===== src/rtl/nbcac_pkg.sv =====
// Shared NBCAC definitions: data/codeword widths, scheduler states and the
// tail-count helper used by the 12-to-17 bit encoder.
package nbcac_pkg;

    localparam int NBCAC_DIN_W  = 12;
    localparam int NBCAC_CODE_W = 17;

    typedef enum logic {
        IDLE = 1'b0,
        SEND = 1'b1
    } nbcac_state_t;

    // Number of ways to append m more bits to a codeword prefix whose last
    // bit is "free" (may be followed by either value) without creating a
    // 010 or 101 pattern.  This is a Fibonacci sequence offset by two.
    // m = -1 is defined as 1: a "locked" prefix with no bits remaining is
    // one valid completion, and the locked count for m is the free count
    // for m-1.
    function automatic int fpf_tail(input int m);
        int a;
        int b;
        int t;
        a = 1;
        b = 1;
        if (m < 0) begin
            return 1;
        end
        for (int i = 0; i < m; i++) begin
            t = a + b;
            a = b;
            b = t;
        end
        return b;
    endfunction

endpackage


===== src/rtl/nbcac_12di_encoder_core.sv =====
// 12-bit to 17-bit NBCAC encoder.  The 5168 17-bit words free of the
// crosstalk patterns 010 and 101 are ranked in ascending numeric order and
// the 12-bit input selects the codeword of that rank.  The rank is unpacked
// MSB first, one bit decision per codeword position, by comparing the
// remaining rank against the number of valid completions that start with 0.
module nbcac_12di_encoder_core
    import nbcac_pkg::*;
(
    input  logic [NBCAC_DIN_W-1:0]  din,
    output logic [NBCAC_CODE_W:1]   code
);

    // Walk the codeword from bit 17 down to bit 1, choosing each bit greedily.
    always_comb begin : rank_walk
        logic [12:0] rank;
        logic [12:0] cnt0;
        logic        last_bit;
        logic        locked;
        logic        b;
        rank     = {1'b0, din};
        cnt0     = '0;
        last_bit = 1'b0;
        locked   = 1'b0;
        b        = 1'b0;
        code     = '0;
        for (int p = NBCAC_CODE_W; p >= 1; p--) begin
            // Count of valid codewords continuing the prefix with a 0 here.
            if (p == NBCAC_CODE_W) begin
                cnt0 = 13'(fpf_tail(p - 1));
            end else if (!last_bit) begin
                cnt0 = 13'(fpf_tail(p - 1));
            end else if (locked) begin
                cnt0 = '0;
            end else begin
                cnt0 = 13'(fpf_tail(p - 2));
            end

            if (rank >= cnt0) begin
                b    = 1'b1;
                rank = rank - cnt0;
            end else begin
                b    = 1'b0;
            end
            code[p] = b;

            // A bit that starts a new run (after the first position) must be
            // repeated, otherwise it would sit alone between two opposites.
            if (p == NBCAC_CODE_W) begin
                locked = 1'b0;
            end else begin
                locked = (b != last_bit);
            end
            last_bit = b;
        end
    end

endmodule


===== src/rtl/nbcac_tx_scheduler.sv =====
// NBCAC transmit scheduler: accepts NCHUNK x 12-bit payload words, encodes
// them chunk by chunk (LSB chunk first) through one shared encoder core and
// presents a registered 17-bit codeword per link transfer.  The last
// codeword stays on the wires while idle so the bus does not toggle.
//
//   state | meaning
//   ------+---------------------------------------------------------------
//   IDLE  | no word in flight; in_ready=1, code_out holds the last codeword
//   SEND  | code_out holds chunk idx of data_buf, waiting for link_ready
module nbcac_tx_scheduler
    import nbcac_pkg::*;
#(
    parameter int NCHUNK = 4,
    parameter int CNT_W  = 16
) (
    input  logic                          clock,
    input  logic                          rst,
    input  logic                          in_valid,
    output logic                          in_ready,
    input  logic [NBCAC_DIN_W*NCHUNK-1:0] in_data,
    output logic [NBCAC_CODE_W:1]         code_out,
    output logic                          code_valid,
    output logic                          code_first,
    output logic                          code_last,
    input  logic                          link_ready,
    output logic                          busy,
    output logic [CNT_W-1:0]              word_count
);

    localparam int               IDX_W     = (NCHUNK > 1) ? $clog2(NCHUNK) : 1;
    localparam logic [IDX_W-1:0] LAST_IDX  = IDX_W'(NCHUNK - 1);
    localparam logic [IDX_W:0]   LAST_NEXT = (IDX_W + 1)'(NCHUNK - 1);

    nbcac_state_t                   state;
    logic [NBCAC_DIN_W*NCHUNK-1:0]  data_buf;
    logic [IDX_W-1:0]               idx;
    logic [IDX_W:0]                 next_idx;
    logic                           last_xfer;
    logic                           accept;
    logic [NBCAC_DIN_W-1:0]         chunk_sel;
    logic [NBCAC_DIN_W-1:0]         enc_in;
    logic [NBCAC_CODE_W:1]          enc_code;

    // next_idx is one bit wider than idx so it never wraps onto chunk 0.
    assign next_idx  = {1'b0, idx} + (IDX_W + 1)'(1);
    assign last_xfer = (state == SEND) && link_ready && (idx == LAST_IDX);
    assign in_ready  = !rst && ((state == IDLE) || last_xfer);
    assign accept    = in_ready && in_valid;
    assign busy      = (state == SEND);

    // Select the buffered chunk that follows the one currently on the wires.
    always_comb begin
        chunk_sel = '0;
        for (int k = 0; k < NCHUNK; k++) begin
            if (next_idx == (IDX_W + 1)'(k)) begin
                chunk_sel = data_buf[k*NBCAC_DIN_W +: NBCAC_DIN_W];
            end
        end
    end

    // A newly accepted word encodes its chunk 0 straight from in_data; the
    // result still goes through the code_out register, never to the pins.
    assign enc_in = accept ? in_data[NBCAC_DIN_W-1:0] : chunk_sel;

    nbcac_12di_encoder_core u_enc (
        .din  (enc_in),
        .code (enc_code)
    );

    // Scheduler FSM with registered codeword, framing flags and word counter.
    always_ff @(posedge clock) begin
        if (rst) begin
            state      <= IDLE;
            data_buf   <= '0;
            idx        <= '0;
            code_out   <= '0;
            code_valid <= 1'b0;
            code_first <= 1'b0;
            code_last  <= 1'b0;
            word_count <= '0;
        end else begin
            case (state)
                IDLE: begin
                    if (in_valid) begin
                        state      <= SEND;
                        data_buf   <= in_data;
                        idx        <= '0;
                        code_out   <= enc_code;
                        code_valid <= 1'b1;
                        code_first <= 1'b1;
                        code_last  <= (NCHUNK == 1);
                    end
                end
                SEND: begin
                    if (link_ready) begin
                        if (idx != LAST_IDX) begin
                            idx        <= next_idx[IDX_W-1:0];
                            code_out   <= enc_code;
                            code_first <= 1'b0;
                            code_last  <= (next_idx == LAST_NEXT);
                        end else begin
                            word_count <= word_count + CNT_W'(1);
                            if (in_valid) begin
                                data_buf   <= in_data;
                                idx        <= '0;
                                code_out   <= enc_code;
                                code_valid <= 1'b1;
                                code_first <= 1'b1;
                                code_last  <= (NCHUNK == 1);
                            end else begin
                                state      <= IDLE;
                                code_valid <= 1'b0;
                                code_first <= 1'b0;
                                code_last  <= 1'b0;
                            end
                        end
                    end
                end
                default: begin
                    state <= IDLE;
                end
            endcase
        end
    end

endmodule


===== config.mk =====
export PLATFORM = asap7
export DESIGN_NAME = nbcac_tx_scheduler
export DESIGN_NICKNAME = d
export VERILOG_FILES = /design/src/rtl/nbcac_pkg.sv /design/src/rtl/nbcac_12di_encoder_core.sv /design/src/rtl/nbcac_tx_scheduler.sv
export SDC_FILE = /design/constraint.sdc
export NUM_CORES = 1
export LEC_CHECK = 0
export CORE_AREA = 1 1 18.6 20.5
export CORNER = TC
export DETAILED_ROUTE_END_ITERATION = 10
export DIE_AREA = 0 0 19.6 21.5
export DONT_BUFFER_PORTS = 1
export PLACE_DENSITY = 0.74
export RECOVER_POWER = 25
export SYNTH_ARGS = -nofsm -noshare
export SYNTH_HDL_FRONTEND = slang
export SYNTH_SLANG_ARGS = --single-unit

===== constraint.sdc =====
# times in ps, capacitances in fF
create_clock -name clock -period 3900 [get_ports clock]
set_clock_uncertainty 10 [all_clocks]
set_input_delay 780 -clock clock [delete_from_list [all_inputs] [get_ports clock]]
set_output_delay 780 -clock clock [all_outputs]
set_load 5 [all_outputs]

===== asap7_excerpts/config.mk =====
# Some lines of asap7/config.mk
# The design's config.mk overrides what is set with ?=.
export DONT_USE_CELLS          = *x1p*_ASAP7* *xp*_ASAP7*
export DONT_USE_CELLS          += SDF* ICG*
export IO_PLACER_H             ?= M4
export IO_PLACER_V             ?= M5
export MIN_ROUTING_LAYER       ?= M2
export MIN_CLK_ROUTING_LAYER   ?= M4
export MAX_ROUTING_LAYER       ?= M7

===== asap7_excerpts/tech.lef =====
# Some lines of asap7/lef/asap7_tech_1x_201209.lef
LAYER M1
  TYPE ROUTING ;
  DIRECTION VERTICAL ;
  PITCH 0.036 ;
  WIDTH 0.018 ;
END M1
LAYER M2
  TYPE ROUTING ;
  DIRECTION HORIZONTAL ;
  WIDTH 0.018 ;
  PITCH 0.045 0.036 ;
END M2
LAYER M3
  TYPE ROUTING ;
  DIRECTION VERTICAL ;
  PITCH 0.036 ;
  WIDTH 0.018 ;
END M3
LAYER M4
  TYPE ROUTING ;
  DIRECTION HORIZONTAL ;
  PITCH 0.048 ;
  WIDTH 0.024 ;
END M4
LAYER M5
  TYPE ROUTING ;
  DIRECTION VERTICAL ;
  PITCH 0.048 ;
  WIDTH 0.024 ;
END M5
LAYER M6
  TYPE ROUTING ;
  DIRECTION HORIZONTAL ;
  PITCH 0.064 ;
  WIDTH 0.032 ;
END M6
LAYER M7
  TYPE ROUTING ;
  DIRECTION VERTICAL ;
  PITCH 0.064 ;
  WIDTH 0.032 ;
  TYPE ROUTING ;
  DIRECTION VERTICAL ;
END M7
# Some lines of asap7/lef/asap7sc7p5t_28_R_1x_220121a.lef
SITE asap7sc7p5t
  CLASS CORE ;
  SIZE 0.054 BY 0.270 ;
END asap7sc7p5t

===== asap7_excerpts/setRC.tcl =====
# Some lines of asap7/setRC.tcl
# Resistance in kohm and capacitance in fF, per um of wire. Final timing uses extracted values instead.
set_layer_rc -layer M2 -resistance 4.62311E-02 -capacitance 1.84542E-01
set_layer_rc -layer M3 -resistance 3.63251E-02 -capacitance 1.53955E-01
set_layer_rc -layer M4 -resistance 2.03083E-02 -capacitance 1.89434E-01
set_layer_rc -layer M5 -resistance 1.93005E-02 -capacitance 1.71593E-01
set_layer_rc -layer M6 -resistance 1.18619E-02 -capacitance 1.76146E-01
set_layer_rc -layer M7 -resistance 1.25311E-02 -capacitance 1.47030E-01
set_wire_rc -signal -resistance 3.23151E-02 -capacitance 1.73323E-01
set_wire_rc -clock -resistance 5.13971E-02 -capacitance 1.44549E-01

===== asap7_excerpts/cells.lib =====
/* An excerpt, not the whole library; the values are those that the flow read. It holds, for a
   selection of cell families, the type with the most total area after synthesis (run 1). Some cells
   of the worst setup path after synthesis (run 1) are included. Delay tables are given for some
   arcs of that path. Of an arc's conditions, only those that set its delay on the path are kept.
   Further tables are examples, with their first few index points only. All files have the units and
   conditions of the first. Everything else is left out. */
/* asap7/lib/NLDM/asap7sc7p5t_AO_RVT_TT_nldm_211120.lib.gz */
library (asap7sc7p5t_AO_RVT_TT_nldm_211120) {
  delay_model : table_lookup;
  capacitive_load_unit (1,ff);
  leakage_power_unit : "1pW";
  time_unit : "1ps";
  voltage_unit : "1V";
  input_threshold_pct_fall : 50;
  input_threshold_pct_rise : 50;
  nom_temperature : 25;
  nom_voltage : 0.7;
  output_threshold_pct_fall : 50;
  output_threshold_pct_rise : 50;
  slew_lower_threshold_pct_fall : 10;
  slew_lower_threshold_pct_rise : 10;
  slew_upper_threshold_pct_fall : 90;
  slew_upper_threshold_pct_rise : 90;
  operating_conditions (PVT_0P7V_25C) {
    process : 1;
    temperature : 25;
    voltage : 0.7;
  }
  lu_table_template (delay_template_7x7_x1) {
    variable_1 : input_net_transition;
    variable_2 : total_output_net_capacitance;
  }
  cell (AO222x2_ASAP7_75t_R) {
    area : 0.17496;
    pin (Y) {
      direction : output;
      function : "(A1 * A2) + (B1 * B2) + (C1 * C2)";
      timing () {
        related_pin : "C2";
        timing_sense : positive_unate;
        timing_type : combinational;
        when : "(A1 * !A2 * B1 * !B2 * C1)";
        cell_fall (delay_template_7x7_x1) {
          index_1 ("5, 10, 20, 40, 80, 160, 320");
          index_2 ("1.44, 2.88, 5.76, 11.52, 23.04, 46.08, 92.16");
          values ( \
            "40.5849, 45.0399, 52.0314, 63.4369, 83.4487, 121.512, 196.625", \
            "41.8748, 46.3172, 53.2974, 64.7257, 84.8227, 122.881, 197.992", \
            "44.5652, 49.0092, 55.9678, 67.422, 87.5165, 125.581, 200.696", \
            "51.0127, 55.1861, 62.1381, 73.6316, 93.7644, 132.093, 207.202", \
            "62.172, 66.6142, 73.6987, 85.1891, 105.315, 143.44, 218.476", \
            "79.4633, 84.2532, 91.5735, 103.223, 123.747, 161.984, 237.115", \
            "103.417, 108.699, 116.553, 128.588, 149.251, 187.552, 263.01" \
          );
        }
      }
    }
    pin (A1) {
      direction : input;
      capacitance : 0.547959;
    }
    pin (A2) {
      direction : input;
      capacitance : 0.514666;
    }
    pin (B1) {
      direction : input;
      capacitance : 0.544398;
    }
    pin (B2) {
      direction : input;
      capacitance : 0.499046;
    }
    pin (C1) {
      direction : input;
      capacitance : 0.589144;
    }
    pin (C2) {
      direction : input;
      capacitance : 0.545787;
    }
  }
}
/* asap7/lib/NLDM/asap7sc7p5t_OA_RVT_TT_nldm_211120.lib.gz */
library (asap7sc7p5t_OA_RVT_TT_nldm_211120) {
  cell (OA211x2_ASAP7_75t_R) {
    area : 0.11664;
    leakage_power () {
      value : 158.446;
    }
    pin (Y) {
      direction : output;
      function : "(A1 * B * C) + (A2 * B * C)";
    }
    pin (A1) {
      direction : input;
      capacitance : 0.488092;
    }
    pin (A2) {
      direction : input;
      capacitance : 0.516908;
    }
    pin (B) {
      direction : input;
      capacitance : 0.393812;
    }
    pin (C) {
      direction : input;
      capacitance : 0.404454;
    }
  }
}
/* asap7/lib/NLDM/asap7sc7p5t_SEQ_RVT_TT_nldm_220123.lib */
library (asap7sc7p5t_SEQ_RVT_TT_nldm_220123) {
  power_lut_template (passive_power_template_7x1) {
    variable_1 : input_transition_time;
  }
  cell (DFFHQNx1_ASAP7_75t_R) {
    area : 0.2916;
    leakage_power () {
      value : 229.737;
    }
    pin (QN) {
      direction : output;
      function : "IQN";
    }
    pin (CLK) {
      direction : input;
      capacitance : 0.474736;
      internal_power () {
        when : "(!D * !QN)";
        fall_power (passive_power_template_7x1) {
          index_1 ("5, 10");
          values ( \
            "0.573837, 0.570405" \
          );
        }
      }
    }
    pin (D) {
      direction : input;
      capacitance : 0.558822;
    }
    ff (IQN,IQNN) {
      clocked_on : "CLK";
      next_state : "!D";
    }
  }
}
/* asap7/lib/NLDM/asap7sc7p5t_SIMPLE_RVT_TT_nldm_211120.lib.gz */
library (asap7sc7p5t_SIMPLE_RVT_TT_nldm_211120) {
  lu_table_template (delay_template_7x7_x1) {
    variable_1 : input_net_transition;
    variable_2 : total_output_net_capacitance;
  }
  power_lut_template (power_template_7x7_x1) {
    variable_1 : input_transition_time;
    variable_2 : total_output_net_capacitance;
  }
  cell (NAND2x1_ASAP7_75t_R) {
    area : 0.08748;
    leakage_power () {
      value : 91.2355;
    }
    pin (Y) {
      direction : output;
      function : "(!A) + (!B)";
      timing () {
        related_pin : "B";
        timing_sense : negative_unate;
        timing_type : combinational;
        cell_rise (delay_template_7x7_x1) {
          index_1 ("5, 10, 20, 40, 80, 160, 320");
          index_2 ("0.72, 1.44, 2.88, 5.76, 11.52, 23.04, 46.08");
          values ( \
            "8.419, 11.4826, 17.3441, 28.825, 51.5979, 97.0323, 187.847", \
            "10.162, 13.1686, 19.0423, 30.5922, 53.3917, 98.8044, 189.635", \
            "13.3084, 16.7799, 22.6515, 34.1504, 57.0868, 102.469, 193.251", \
            "17.7759, 22.5123, 29.8862, 41.8162, 64.6018, 110.272, 200.694", \
            "24.1527, 30.6965, 40.686, 55.8825, 79.3889, 124.63, 215.237", \
            "33.4962, 42.2914, 56.0224, 77.1194, 108.249, 155.287, 246.146", \
            "47.5216, 58.9688, 78.0247, 106.629, 149.89, 212.137, 307.112" \
          );
        }
      }
    }
    pin (A) {
      direction : input;
      capacitance : 0.990183;
    }
    pin (B) {
      direction : input;
      capacitance : 0.990331;
    }
  }
  cell (XNOR2x2_ASAP7_75t_R) {
    area : 0.16038;
    leakage_power () {
      value : 236.537;
    }
    pin (Y) {
      direction : output;
      function : "(A * B) + (!A * !B)";
      internal_power () {
        related_pin : "B";
        when : "!A";
        rise_power (power_template_7x7_x1) {
          index_1 ("5, 10, 20");
          index_2 ("1.44, 2.88");
          values ( \
            "0.489691, 0.497529", \
            "0.485732, 0.493245", \
            "0.479902, 0.487415" \
          );
        }
      }
    }
    pin (A) {
      direction : input;
      capacitance : 0.972655;
    }
    pin (B) {
      direction : input;
      capacitance : 0.940348;
    }
  }
}

**Yosys cells after proc, flatten, opt, wreduce, memory -nomap -nowiden**

Cells that the tools add are included.

- Register bits: 87
- Logic and storage cells: 175

- $add $sub $neg: 18
- Magnitude comparators: 17
- Equality and inequality tests: 23
- Multiplexer cells: 96
- Bitwise logic cells: 2
- Reductions and logical operators: 11

Operators by type and width:

| cell | count |
|---|---|
| 13-bit 2-to-1 mux | 31 |
| 13-bit >= comparator | 15 |
| 13-bit subtractor | 14 |
| 48-bit 2-to-1 mux | 3 |
| 48-bit case mux with 2 select lines | 1 |
| 12-bit 2-to-1 mux | 5 |
| 17-bit 2-to-1 mux | 3 |
| 17-bit case mux with 2 select lines | 1 |
| 1-bit 2-to-1 mux | 30 |
| 16-bit by 1-bit adder with 16-bit output, second input constant | 1 |
| 8-bit 2-to-1 mux | 2 |
| 1-bit != test | 15 |
| 13-bit by 11-bit >= comparator with 1-bit output | 1 |
| 12-bit by 12-bit subtractor with 13-bit output, second input constant | 1 |
| 13-bit by 11-bit subtractor with 13-bit output | 1 |
| 12-bit >= comparator, second input constant | 1 |
| 6-bit 2-to-1 mux | 2 |
| 11-bit 2-to-1 mux | 1 |
| 10-bit 2-to-1 mux | 1 |
| 2-bit 2-to-1 mux | 5 |
| 9-bit 2-to-1 mux | 1 |
| 4-bit 2-to-1 mux | 2 |
| 2-bit != test, second input constant | 4 |
| 1-bit case mux with 2 select lines | 4 |
| other kinds (15) | 22 |

**Longest topological paths before layout**

Gate-level depths: netlist (run 1).

- Depth in word-level cells: 91
- Depth in mapped cells: 72
- Gate-level depth less buffers: 61

**Hierarchy**

A second synthesis (run 1) with hierarchy kept.

- Cells, all modules: 1379
- Area total of the unflattened synthesis: 161.109 µm²

By module, submodules not included:

| module | times used | cells an instance | area an instance (µm²) |
|---|---|---|---|
| nbcac_12di_encoder_core | 1 | 941 | 106.274 |
| nbcac_tx_scheduler | 1 | 438 | 54.835 |

**Worst setup path before layout (run 1)**

OpenSTA, ideal clock, no wires.

- Path kind: input-to-reg
- Start: input link_ready
- End: register code_out[2] (netlist name)
- Library setup time: 6.2 ps
- Arrival time: 3020.0 ps
- Required time: 3883.8 ps
- Slack: 863.8 ps
- Cell stages on the path: 69
- Path buffers: 12
- Cells stage by stage: BUFx4f -> NAND2x1 -> OAI21x1 -> BUFx3 -> AO222x2 -> AND2x2 -> OA211x2 -> BUFx6f -> OA21x2 -> OA211x2 -> AOI21x1 -> NAND2x1 -> BUFx2 -> BUFx2 -> OA21x2 -> FAx1 -> OR2x2 -> AO211x2 -> (+33 left out) -> OAI22x1 -> XOR2x2 -> OR3x1 -> AO21x2 -> AO22x2 -> XOR2x2 -> AO221x2 -> AOI221x1 -> OA21x2 -> OA21x2 -> BUFx6f -> OA221x2 -> FAx1 -> AO32x1 -> AO21x1 -> OR4x1 -> OA21x2 -> OA31x2

- Cells in the longest elaborated chain, start to end: 85
- Elaborated cells on any way between the ends: 116
- Classes of those cells: add/sub: 15; order compare: 16; eq/ne: 15; mux: 65; reduce/logical: 5

RTL lines:

| item | line | RTL |
|---|---|---|
| start: declaration | nbcac_tx_scheduler.sv:25 | `input logic link_ready,` |
| 1-bit logical AND (2 in series) | nbcac_tx_scheduler.sv:46 | `assign last_xfer = (state == SEND) && link_ready && (idx == LAST_IDX);` |
| 1-bit logical OR | nbcac_tx_scheduler.sv:47 | `assign in_ready = !rst && ((state == IDLE) \|\| last_xfer);` |
| 1-bit logical AND | nbcac_tx_scheduler.sv:47 |  |
| 1-bit logical AND | nbcac_tx_scheduler.sv:48 | `assign accept = in_ready && in_valid;` |
| 12-bit 2-to-1 mux | nbcac_tx_scheduler.sv:63 | `assign enc_in = accept ? in_data[NBCAC_DIN_W-1:0] : chunk_sel;` |
| 12-bit >= comparator | nbcac_12di_encoder_core.sv:38 | `if (rank >= cnt0) begin` |
| 1-bit 2-to-1 mux | nbcac_12di_encoder_core.sv:38 |  |
| 11-bit 2-to-1 mux | nbcac_12di_encoder_core.sv:30 | `end else if (!last_bit) begin` |
| (+68 left out) | n/a |  |
| 1-bit 2-to-1 mux | nbcac_12di_encoder_core.sv:32 | `end else if (locked) begin` |
| 13-bit 2-to-1 mux | nbcac_12di_encoder_core.sv:30 |  |
| 13-bit >= comparator | nbcac_12di_encoder_core.sv:38 |  |
| 1-bit 2-to-1 mux | nbcac_12di_encoder_core.sv:38 |  |
| 17-bit 2-to-1 mux | nbcac_tx_scheduler.sv:84, nbcac_tx_scheduler.sv:103 |  |
| 17-bit 2-to-1 mux | nbcac_tx_scheduler.sv:96 | `if (idx != LAST_IDX) begin` |
| 17-bit 2-to-1 mux | nbcac_tx_scheduler.sv:95 | `if (link_ready) begin` |
| 17-bit case mux with 2 select lines | nbcac_tx_scheduler.sv:82 | `case (state)` |
| end signal: assignment | nbcac_tx_scheduler.sv:88 | `code_out <= enc_code;` |
| end signal: assignment | nbcac_tx_scheduler.sv:98 | `code_out <= enc_code;` |
| end signal: assignment | nbcac_tx_scheduler.sv:106 | `code_out <= enc_code;` |
| end: declaration | nbcac_tx_scheduler.sv:21 | `output logic [NBCAC_CODE_W:1] code_out,` |

Several ways; a longest one is shown, not always the timed one. The select of a mux whose other input is x is not followed.
A chain may end at the register's enable or synchronous reset.

**Final worst setup path (run 1)**

- Start: input in_valid
- End: register code_out[2] (netlist name)

- Cells in the longest elaborated chain, start to end: 81
- Elaborated cells on any way between the ends: 111
- Classes of those cells: add/sub: 15; order compare: 16; eq/ne: 14; mux: 65; reduce/logical: 1

RTL lines:

| item | line | RTL |
|---|---|---|
| start: declaration | nbcac_tx_scheduler.sv:18 | `input logic in_valid,` |
| 1-bit logical AND | nbcac_tx_scheduler.sv:48 |  |
| 12-bit 2-to-1 mux | nbcac_tx_scheduler.sv:63 |  |
| 12-bit >= comparator | nbcac_12di_encoder_core.sv:38 |  |
| 1-bit 2-to-1 mux | nbcac_12di_encoder_core.sv:38 |  |
| 11-bit 2-to-1 mux | nbcac_12di_encoder_core.sv:30 |  |
| 13-bit by 11-bit >= comparator with 1-bit output | nbcac_12di_encoder_core.sv:38 |  |
| 1-bit 2-to-1 mux | nbcac_12di_encoder_core.sv:38 |  |
| 1-bit != test | nbcac_12di_encoder_core.sv:51 | `locked = (b != last_bit);` |
| (+65 left out) | n/a |  |
| 1-bit 2-to-1 mux | nbcac_12di_encoder_core.sv:32 |  |
| 13-bit 2-to-1 mux | nbcac_12di_encoder_core.sv:30 |  |
| 13-bit >= comparator | nbcac_12di_encoder_core.sv:38 |  |
| 1-bit 2-to-1 mux | nbcac_12di_encoder_core.sv:38 |  |
| 17-bit 2-to-1 mux | nbcac_tx_scheduler.sv:84, nbcac_tx_scheduler.sv:103 |  |
| 17-bit 2-to-1 mux | nbcac_tx_scheduler.sv:96 |  |
| 17-bit 2-to-1 mux | nbcac_tx_scheduler.sv:95 |  |
| 17-bit case mux with 2 select lines * | nbcac_tx_scheduler.sv:82 |  |

Mark *: on every way between the ends. The rest lies on a longest branch, timed or not. The select of a mux whose other input is x is not followed.

**Use of the excerpt's cells after synthesis (run 1)**

Cells by type:

| library cell | count | total area (µm²) |
|---|---|---|
| DFFHQNx1 | 75 | 21.870 |
| XNOR2x2 | 78 | 12.510 |
| OA211x2 | 101 | 11.781 |
| NAND2x1 | 118 | 10.323 |
| AO222x2 | 2 | 0.350 |
| types not in the excerpt (47) | 1015 | 106.828 |
| total | 1389 | 163.660 |

**Slew, load and delay along the worst setup path after synthesis (run 1)**

OpenSTA, ideal clock, no wires.

- Path kind: input-to-reg
- Input arrival: 780.0 ps

Arc by arc:

| library cell | pins | transitions | input slew (ps) | load (fF) | arc delay (ps) | arrival at the output (ps) |
|---|---|---|---|---|---|---|
| BUFx4f | A -> Y | fall -> fall | 0.0 | 5.64 | 18.7 | 798.7 |
| NAND2x1 | B -> Y | fall -> rise | 14.1 | 1.54 | 15.0 | 813.8 |
| OAI21x1 | A2 -> Y | rise -> fall | 20.6 | 2.58 | 17.1 | 830.9 |
| BUFx3 | A -> Y | fall -> fall | 22.4 | 4.95 | 27.7 | 858.6 |
| AO222x2 | C2 -> Y | fall -> fall | 15.9 | 2.60 | 47.0 | 905.6 |
| AND2x2 | B -> Y | fall -> fall | 20.0 | 3.24 | 28.1 | 933.7 |
| OA211x2 | C -> Y | fall -> fall | 16.0 | 2.04 | 42.4 | 976.1 |
| BUFx6f | A -> Y | fall -> fall | 17.6 | 7.16 | 23.6 | 999.7 |
| OA21x2 | A1 -> Y | fall -> fall | 12.9 | 3.44 | 30.4 | 1030.1 |
| OA211x2 | A2 -> Y | fall -> fall | 18.0 | 1.70 | 35.9 | 1066.1 |
| AOI21x1 | B -> Y | fall -> rise | 16.5 | 3.70 | 25.7 | 1091.7 |
| NAND2x1 | A -> Y | rise -> fall | 41.0 | 2.73 | 21.1 | 1112.8 |
| (+45 left out) | n/a | n/a | n/a | n/a | n/a | n/a |
| AO221x2 | B2 -> Y | rise -> rise | 23.6 | 3.98 | 39.1 | 2641.7 |
| AOI221x1 | B1 -> Y | rise -> fall | 26.1 | 1.54 | 24.5 | 2666.2 |
| OA21x2 | A2 -> Y | fall -> fall | 37.4 | 3.21 | 37.6 | 2703.9 |
| OA21x2 | A1 -> Y | fall -> fall | 17.7 | 1.20 | 26.5 | 2730.3 |
| BUFx6f | A -> Y | fall -> fall | 10.6 | 4.12 | 18.9 | 2749.2 |
| OA221x2 | B1 -> Y | fall -> fall | 9.4 | 4.73 | 40.6 | 2789.8 |
| FAx1 | B -> SN | fall -> fall | 24.6 | 2.16 | 70.0 | 2859.7 |
| AO32x1 | B2 -> Y | fall -> fall | 50.6 | 0.57 | 42.0 | 2901.8 |
| AO21x1 | B -> Y | fall -> fall | 11.5 | 2.70 | 30.1 | 2931.9 |
| OR4x1 | D -> Y | fall -> fall | 22.5 | 0.58 | 39.2 | 2971.1 |
| OA21x2 | A2 -> Y | fall -> fall | 13.1 | 0.49 | 23.8 | 2994.9 |
| OA31x2 | B1 -> Y | fall -> fall | 8.3 | 0.56 | 25.1 | 3020.0 |

- Arrival time: 3020.0 ps
- Required time: 3883.8 ps
- Slack: 863.8 ps

==> results of run 1 <==
## area by class of cell
class | instances | area share [%]
Clock buffer | 11 | 0.873
Clock inverter | 5 | 0.561
Inverter | 93 | 2.52
Multi-Input combinational cell | 1145 | 80.0
Sequential cell | 75 | 13.4
Tap cell | 142 | 2.53
Timing Repair Buffer | 3 | 0.142
## worst reg2reg max path: cells and delay by family (launching register included)
kind                     cells  stage delay (ps)
adder cells (fa/ha/maj)      2              159
flip-flops                   1              125
AO/OA/AOI/OAI               34             1697
XOR/XNOR                     3              150
AND/OR/NAND/NOR             16              787
buffers and inverters        3              205
## logic make-up (layout without fill, tap and decap cells)
family	after synthesis	after routing	share of synthesized area (%)
xor gates and xnor gates	98	98	9.62
adders and majority gates	6	6	0.615
buffers and inverters	169	112	6.59
and+or+nand+nor	538	538	30.9
DFF	75	75	13.4
AOI/OAI and AO/OA	503	503	38.9
## synth_stat cells, types with 14 or more instances
cell                  count
OR3x1_ASAP7_75t_R        78
AO211x2_ASAP7_75t_R      20
BUFx3_ASAP7_75t_R        14
DFFHQNx1_ASAP7_75t_R     75
XOR2x2_ASAP7_75t_R       18
OR4x1_ASAP7_75t_R        16
AO221x1_ASAP7_75t_R      28
AND4x1_ASAP7_75t_R       23
AND3x1_ASAP7_75t_R       71
OA211x2_ASAP7_75t_R     101
AND2x2_ASAP7_75t_R       97
OA31x2_ASAP7_75t_R       17
NOR2x1_ASAP7_75t_R       45
OA21x2_ASAP7_75t_R       71
AO21x1_ASAP7_75t_R      104
AOI21x1_ASAP7_75t_R      41
OAI21x1_ASAP7_75t_R      35
BUFx2_ASAP7_75t_R        48
NAND2x1_ASAP7_75t_R     118
OR2x2_ASAP7_75t_R        43
XNOR2x2_ASAP7_75t_R      78
INVx1_ASAP7_75t_R        90
NOR3x1_ASAP7_75t_R       20
## worst paths after layout
check        slack [ps]          end  cells past startpoint        start
max                 217  code_out[2]                     58     in_valid
min                  52  code_out[3]                      1  code_out[3]
max reg2reg         764  code_out[2]                     58       idx[1]
min reg2reg          52  code_out[3]                      1  code_out[3]
## per-stage QoR
stage	hold slack, ps	cell area, um2	instances
floorplan	48.6	164	1389
global placement	50.5	161	1458
detailed placement	52.3	161	1458
CTS	51.9	164	1474
global route	53.6	164	1474
finish	52.2	164	1474
## routing by layer
layer,up-vias,wire [um],global-route usage [%]
M6,0,0,0
M1,4967,-,-
M3,790,1940,22.8
M5,0,45,1.17
M4,80,381,2.95
M7,-,0,0
M2,6986,1270,21.7
## state kept, by name, summed over array words and instances, names as in the netlist
register    cells
code_valid      1
code_out       17
code_first      1
word_count     16
busy            1
code_last       1
data_buf       36
idx             2
==> impl_table.tex, run 1 <==
\begin{tabular}{lr}
\hline
Metric & Value \\
\hline
\multicolumn{2}{l}{\textbf{Synthesis}} \\
\quad Count of cell types in the netlist & 52 \\
\quad Cell type contributing the most total cell area after synthesis & DFFHQNx1\_ASAP7\_75t\_R \\
\quad Synth Cell Area & 164 um2 \\
\quad Net count after synthesis & 1444 \\
\quad Dominant cells by area after synthesis & DFFHQNx1\_ASAP7\_75t\_R (13\%), XNOR2x2\_ASAP7\_75t\_R (7.6\%), OA211x2\_ASAP7\_75t\_R (7.2\%), NAND2x1\_ASAP7\_75t\_R (6.3\%), AO21x1\_ASAP7\_75t\_R (5.6\%) \\
\quad Ys Warns & 1 \\
\quad Post-Syn Area per Cell & 0.118 um2 \\
\quad Sequential cell area fraction in the yosys report & 13.4\% \\
\quad Post-synthesis instance total & 1389 \\
\quad Most used flip-flop cell after synthesis & DFFHQNx1\_ASAP7\_75t\_R \\
\quad Total of flip-flops plus latches after synthesis & 75 \\
\quad Share of async-settable or async-resettable flops after synthesis & 0\% \\
\quad Share of the synthesized area in the top cell type & 13.4\% \\
\multicolumn{2}{l}{\textbf{Global route}} \\
\quad Number of global-route vias before repair & 11299 \\
\quad Overall overflow remaining after global route & 0 \\
\quad All-Layer GR Usage & 10.1\% \\
\quad Pin count of the biggest net entering global routing & 54 \\
\quad Global-route wire length before repair & 5670 um \\
\multicolumn{2}{l}{\textbf{Cells and area}} \\
\quad Total of fill cells in the finished design & 1694 \\
\quad Antenna diode count & 0 \\
\quad Flip-flop and latch area & 21.9 um2 \\
\quad Area growth from synthesis to final layout & 0.0354\% \\
\quad Ratio of cells with drive above 1 in the final layout & 38.7\% \\
\quad Multi-input gate area & 131 um2 \\
\quad Final core utilization & 48.7\% \\
\quad Most common library cell in the layout ignoring fill and taps & NAND2x1\_ASAP7\_75t\_R \\
\quad Most frequent cells in the layout & NAND2x1\_ASAP7\_75t\_R (118), AO21x1\_ASAP7\_75t\_R (104), OA211x2\_ASAP7\_75t\_R (101), AND2x2\_ASAP7\_75t\_R (97), INVx1\_ASAP7\_75t\_R (89) \\
\quad Final Net Count & 1382 \\
\multicolumn{2}{l}{\textbf{Detailed routing}} \\
\quad Antenna-violating nets left & 0 \\
\quad DR DRC count & 0 \\
\quad Number of iterations in the first detailed-routing pass & 4 \\
\quad DR iter-0 viols & 346 \\
\quad Total vias in the final route & 12823 \\
\quad Wire length reported by the detailed router & 3630 um \\
\quad Vias per Instance & 8.70 \\
\quad Average wire length per cell after detail routing & 2.46 um \\
\multicolumn{2}{l}{\textbf{Setup path}} \\
\quad Top fanout value on the critical path & 53 \\
\quad Top delay family on crit path & compound AO/OA/AOI/OAI gates \\
\quad Cell with the largest stage delay on the worst path & AOI221x1\_ASAP7\_75t\_R \\
\quad Crit Path Class & primary input to flop \\
\quad Max stage delay on crit path & 117 ps \\
\quad CP Capture Type & flop \\
\quad Cell repeated most along the worst path & OA21x2\_ASAP7\_75t\_R \\
\quad Number of buffer and inverter stages on the critical path & 3 \\
\quad Critical path launch point type & primary input \\
\quad Worst EP required & 3952 ps \\
\quad Arrival time worst endpoint & 3736 ps \\
\multicolumn{2}{l}{\textbf{Placement}} \\
\quad Minimum setup slack after placement & 198 ps \\
\quad PortBufs & 0 \\
\quad Weighted congestion reported at the end of routability-driven placement & 0.614 \\
\quad Final HPWL from detailed placement & 2870 um \\
\multicolumn{2}{l}{\textbf{CTS}} \\
\quad Postcts setup bufs & 0 \\
\quad Post-cts gate resize count & 0 \\
\quad H-tree depth reported by CTS & 3 \\
\quad Clock transition at path regs & 26 ps \\
\quad Clock insertion delay at the later pin of the skew report & 68 ps \\
\quad \# clock sinks & 75 \\
\quad Inserted Clock Buffers & 9 \\
\quad Cell chosen for the clock root & BUFx4\_ASAP7\_75t\_R \\
\quad Maximum clock path buffer count & 2 \\
\quad CTS tree & built \\
\quad Number of buffers inserted by hold repair at cts & 0 \\
\multicolumn{2}{l}{\textbf{Timing}} \\
\quad Max-slew violation count & 0 \\
\quad Final clock period utilization by the worst path & 94.4\% \\
\quad Shortest clock period the worst path allows after layout & 3683 ps \\
\quad Final hold violation count & 0 \\
\quad Worst setup slack after layout & 217 ps \\
\quad Setup violators final & 0 \\
\quad Slew at the pin closest to its max-slew limit & 261 ps \\
\quad Relative slew margins & 18.5\% \\
\quad Maximum clock frequency & 271 MHz \\
\quad Setup\_tns & 0 ps \\
\quad Setup repair after global routing missed its margin & false \\
\multicolumn{2}{l}{\textbf{Die}} \\
\quad Overall die width & 19.6 um \\
\quad Number of top-level design ports & 90 \\
\quad Core area & 336 um2 \\
\quad Number of placement rows & 71 \\
\quad Y dimension of the die & 21.5 um \\
\quad Initial core utilization & 48.6\% \\
\quad Overall die area & 421 um2 \\
\multicolumn{2}{l}{\textbf{Hold path}} \\
\quad Worst min-delay path category & flop to flop \\
\multicolumn{2}{l}{\textbf{Run status}} \\
\quad Status & finished clean \\
\multicolumn{2}{l}{\textbf{Flow run}} \\
\quad \# Max-Cap Violations & 0 \\
\hline
\end{tabular}
Power of run 1 is not shown: default switching activity piles up to over one toggle a cycle in this logic, so the estimate is an artifact.
==> run 2, diff against run 1 <==
--- a/config.mk
+++ b/config.mk
@@ -10,6 +10,7 @@
 export DETAILED_ROUTE_END_ITERATION = 10
 export DIE_AREA = 0 0 19.6 21.5
 export DONT_BUFFER_PORTS = 1
+export GPL_TIMING_DRIVEN = 0
 export PLACE_DENSITY = 0.74
 export RECOVER_POWER = 25
 export SYNTH_ARGS = -nofsm -noshare
==> impl_table.tex, run 2 (same netlist as run 1, synthesis figures left out) <==
\begin{tabular}{lr}
\hline
Metric & Value \\
\hline
\multicolumn{2}{l}{\textbf{Run status}} \\
\quad Status & finished clean \\
\multicolumn{2}{l}{\textbf{Die}} \\
\quad Number of top-level design ports & 90 (unchanged) \\
\quad Y dimension of the die & 21.5 um (unchanged) \\
\quad Overall die area & 421 um2 (unchanged) \\
\quad Core area & 336 um2 (unchanged) \\
\quad Initial core utilization & 48.6\% (unchanged) \\
\quad Overall die width & 19.6 um (unchanged) \\
\quad Number of placement rows & 71 (unchanged) \\
\multicolumn{2}{l}{\textbf{Timing}} \\
\quad Shortest clock period the worst path allows after layout & 3204 ps (-479 ps) \\
\quad Setup repair after global routing missed its margin & false \\
\quad Maximum clock frequency & 312 MHz (+15\%) \\
\quad Final clock period utilization by the worst path & 82.2\% (-12 points) \\
\quad Worst setup slack after layout & 696 ps (+479 ps) \\
\quad Max-slew violation count & 0 (unchanged) \\
\quad Relative slew margins & 62.5\% (+44 points) \\
\quad Setup\_tns & 0 ps (unchanged) \\
\quad Slew at the pin closest to its max-slew limit & 120 ps (-141 ps) \\
\quad Final hold violation count & 0 (unchanged) \\
\quad Setup violators final & 0 (unchanged) \\
\multicolumn{2}{l}{\textbf{Cells and area}} \\
\quad Registers with the highest flip-flop counts & data\_buf (36), code\_out (17), word\_count (16) \\
\quad Antenna diode count & 0 (unchanged) \\
\quad Post-route non-filler standard cell count & 1547 (+5.0\%) \\
\quad Max FFs per register & 36 (unchanged) \\
\quad Area growth from synthesis to final layout & 3.83\% \\
\quad Most common library cell in the layout ignoring fill and taps & NAND2x1\_ASAP7\_75t\_R \\
\quad Total of fill cells in the finished design & 1800 (+6.3\%) \\
\quad Ratio of cells with drive above 1 in the final layout & 41.8\% (+3.1 points) \\
\quad Final Net Count & 1455 (+5.3\%) \\
\quad Biggest register & data\_buf \\
\quad Flip-flop and latch area & 21.9 um2 (unchanged) \\
\quad Multi-input gate area & 131 um2 (unchanged) \\
\quad Most frequent cells in the layout & NAND2x1\_ASAP7\_75t\_R (118), AO21x1\_ASAP7\_75t\_R (104), OA211x2\_ASAP7\_75t\_R (101), AND2x2\_ASAP7\_75t\_R (97), INVx1\_ASAP7\_75t\_R (90) \\
\quad Final core utilization & 50.5\% (+1.8 points) \\
\multicolumn{2}{l}{\textbf{Setup path}} \\
\quad Top delay family on crit path & compound AO/OA/AOI/OAI gates \\
\quad Worst EP required & 3949 ps (-3 ps) \\
\quad Launching point of the worst reg2reg path & idx[1] \\
\quad Number of buffer and inverter stages on the critical path & 12 (+9) \\
\quad CP Capture Type & flop \\
\quad Arrival time worst endpoint & 3254 ps (-482 ps) \\
\quad Max stage delay on crit path & 77 ps (-40 ps) \\
\quad R2r worst-path depth & 66 (+14\%) \\
\quad Critical path launch point type & primary input \\
\quad Reg2Reg Setup Slack & 1340 ps (+576 ps) \\
\quad Top fanout value on the critical path & 10 (-81\%) \\
\quad Cell with the largest stage delay on the worst path & FAx1\_ASAP7\_75t\_R \\
\quad Reg2reg end & code\_out[2] \\
\quad Crit Path Class & primary input to flop \\
\quad Cell repeated most along the worst path & OA21x2\_ASAP7\_75t\_R \\
\quad Crit path to & code\_out[2] \\
\quad CP Depth & 67 (+16\%) \\
\quad Crit path from & link\_ready \\
\multicolumn{2}{l}{\textbf{Placement}} \\
\quad Weighted congestion reported at the end of routability-driven placement & 0.572 (-6.9\%) \\
\quad Minimum setup slack after placement & 666 ps (+468 ps) \\
\quad Final HPWL from detailed placement & 3010 um (+4.9\%) \\
\quad PortBufs & 0 (unchanged) \\
\quad Total placed cells including tap cells & 1531 (+5.0\%) \\
\multicolumn{2}{l}{\textbf{CTS}} \\
\quad \# clock sinks & 75 (unchanged) \\
\quad Clock insertion delay at the later pin of the skew report & 66 ps (-2 ps) \\
\quad H-tree depth reported by CTS & 3 (unchanged) \\
\quad CTS tree & built \\
\quad Inserted Clock Buffers & 9 (unchanged) \\
\quad Postcts setup bufs & 0 (unchanged) \\
\quad Number of buffers inserted by hold repair at cts & 0 (unchanged) \\
\quad Clock transition at path regs & 24 ps (-2 ps) \\
\quad Maximum clock path buffer count & 2 (unchanged) \\
\quad Post-cts gate resize count & 0 (unchanged) \\
\quad Cell chosen for the clock root & BUFx4\_ASAP7\_75t\_R \\
\multicolumn{2}{l}{\textbf{Detailed routing}} \\
\quad Wire length on M2 & 1340 um (+5.8\%) \\
\quad Number of iterations in the first detailed-routing pass & 4 (unchanged) \\
\quad Antenna-violating nets left & 0 (unchanged) \\
\quad M4 Wirelength & 337 um (-12\%) \\
\quad DR DRC count & 0 (unchanged) \\
\quad M3 wire len & 1930 um (-0.15\%) \\
\quad Total vias in the final route & 13083 (+2.0\%) \\
\quad Average wire length per cell after detail routing & 2.37 um (-3.6\%) \\
\quad Vias per Instance & 8.46 (-2.8\%) \\
\quad DR iter-0 viols & 337 (-2.6\%) \\
\quad Wire length reported by the detailed router & 3670 um (+1.1\%) \\
\multicolumn{2}{l}{\textbf{Global route}} \\
\quad Global-route wire length before repair & 5810 um (+2.5\%) \\
\quad Number of global-route vias before repair & 11883 (+5.2\%) \\
\quad Overall overflow remaining after global route & 0 (unchanged) \\
\quad Pin count of the biggest net entering global routing & 15 (-72\%) \\
\quad All-Layer GR Usage & 10.3\% (+0.18 points) \\
\multicolumn{2}{l}{\textbf{Hold path}} \\
\quad Worst min-delay path category & flop to flop \\
\multicolumn{2}{l}{\textbf{Flow run}} \\
\quad \# Max-Cap Violations & 0 (unchanged) \\
\hline
\end{tabular}
[run 2: worst min-delay path by stage]
stage,startpoint,end,slack [ps],cells after the start
global placement,code_out[3],code_out[3],52,1
finish,code_out[3],code_out[3],52,1
CTS,code_out[3],code_out[3],52,1
detailed placement,code_out[3],code_out[3],51,1
floorplan,code_out[3],code_out[3],49,1
global route,code_out[3],code_out[3],56,1
[run 2: area by class of cell]
cell class / instances / area share [%]
Multi-Input combinational cell: 1145 / 77.1
Sequential cell: 75 / 12.9
Buffer: 76 / 3.90
Tap cell: 142 / 2.44
Inverter: 93 / 2.42
Clock buffer: 11 / 0.867
Clock inverter: 5 / 0.412
[run 2: stage by stage]
step / instance area [um2] / hold slack (ps)
floorplan: 164 / 48.6
global placement: 168 / 51.6
detailed placement: 168 / 51.3
CTS: 170 / 51.6
global route: 170 / 55.5
finish: 170 / 52.2
[run 2: metal layers]
layer / global-route usage [%] / part of all wire [%] / vias to the layer above
M1: - / - / 5112
M2: 21.8 / 36 / 7223
M3: 23.3 / 53 / 681
M4: 2.90 / 9.2 / 65
M5: 1.38 / 1.6 / 2
M6: 0 / 0.027 / 0
M7: 0 / 0 / -
[run 2: worst register-to-register path, delay by kind of cell (launching register included)]
kind / cells / stage delay, ps
AOI/OAI and AO/OA: 36 / 1374
xor gates and xnor gates: 3 / 122
adders and majority gates: 2 / 140
buffers and inverters: 12 / 390
DFF: 1 / 72
and+or+nand+nor: 13 / 449
Power of run 2 is left out for the same reason.
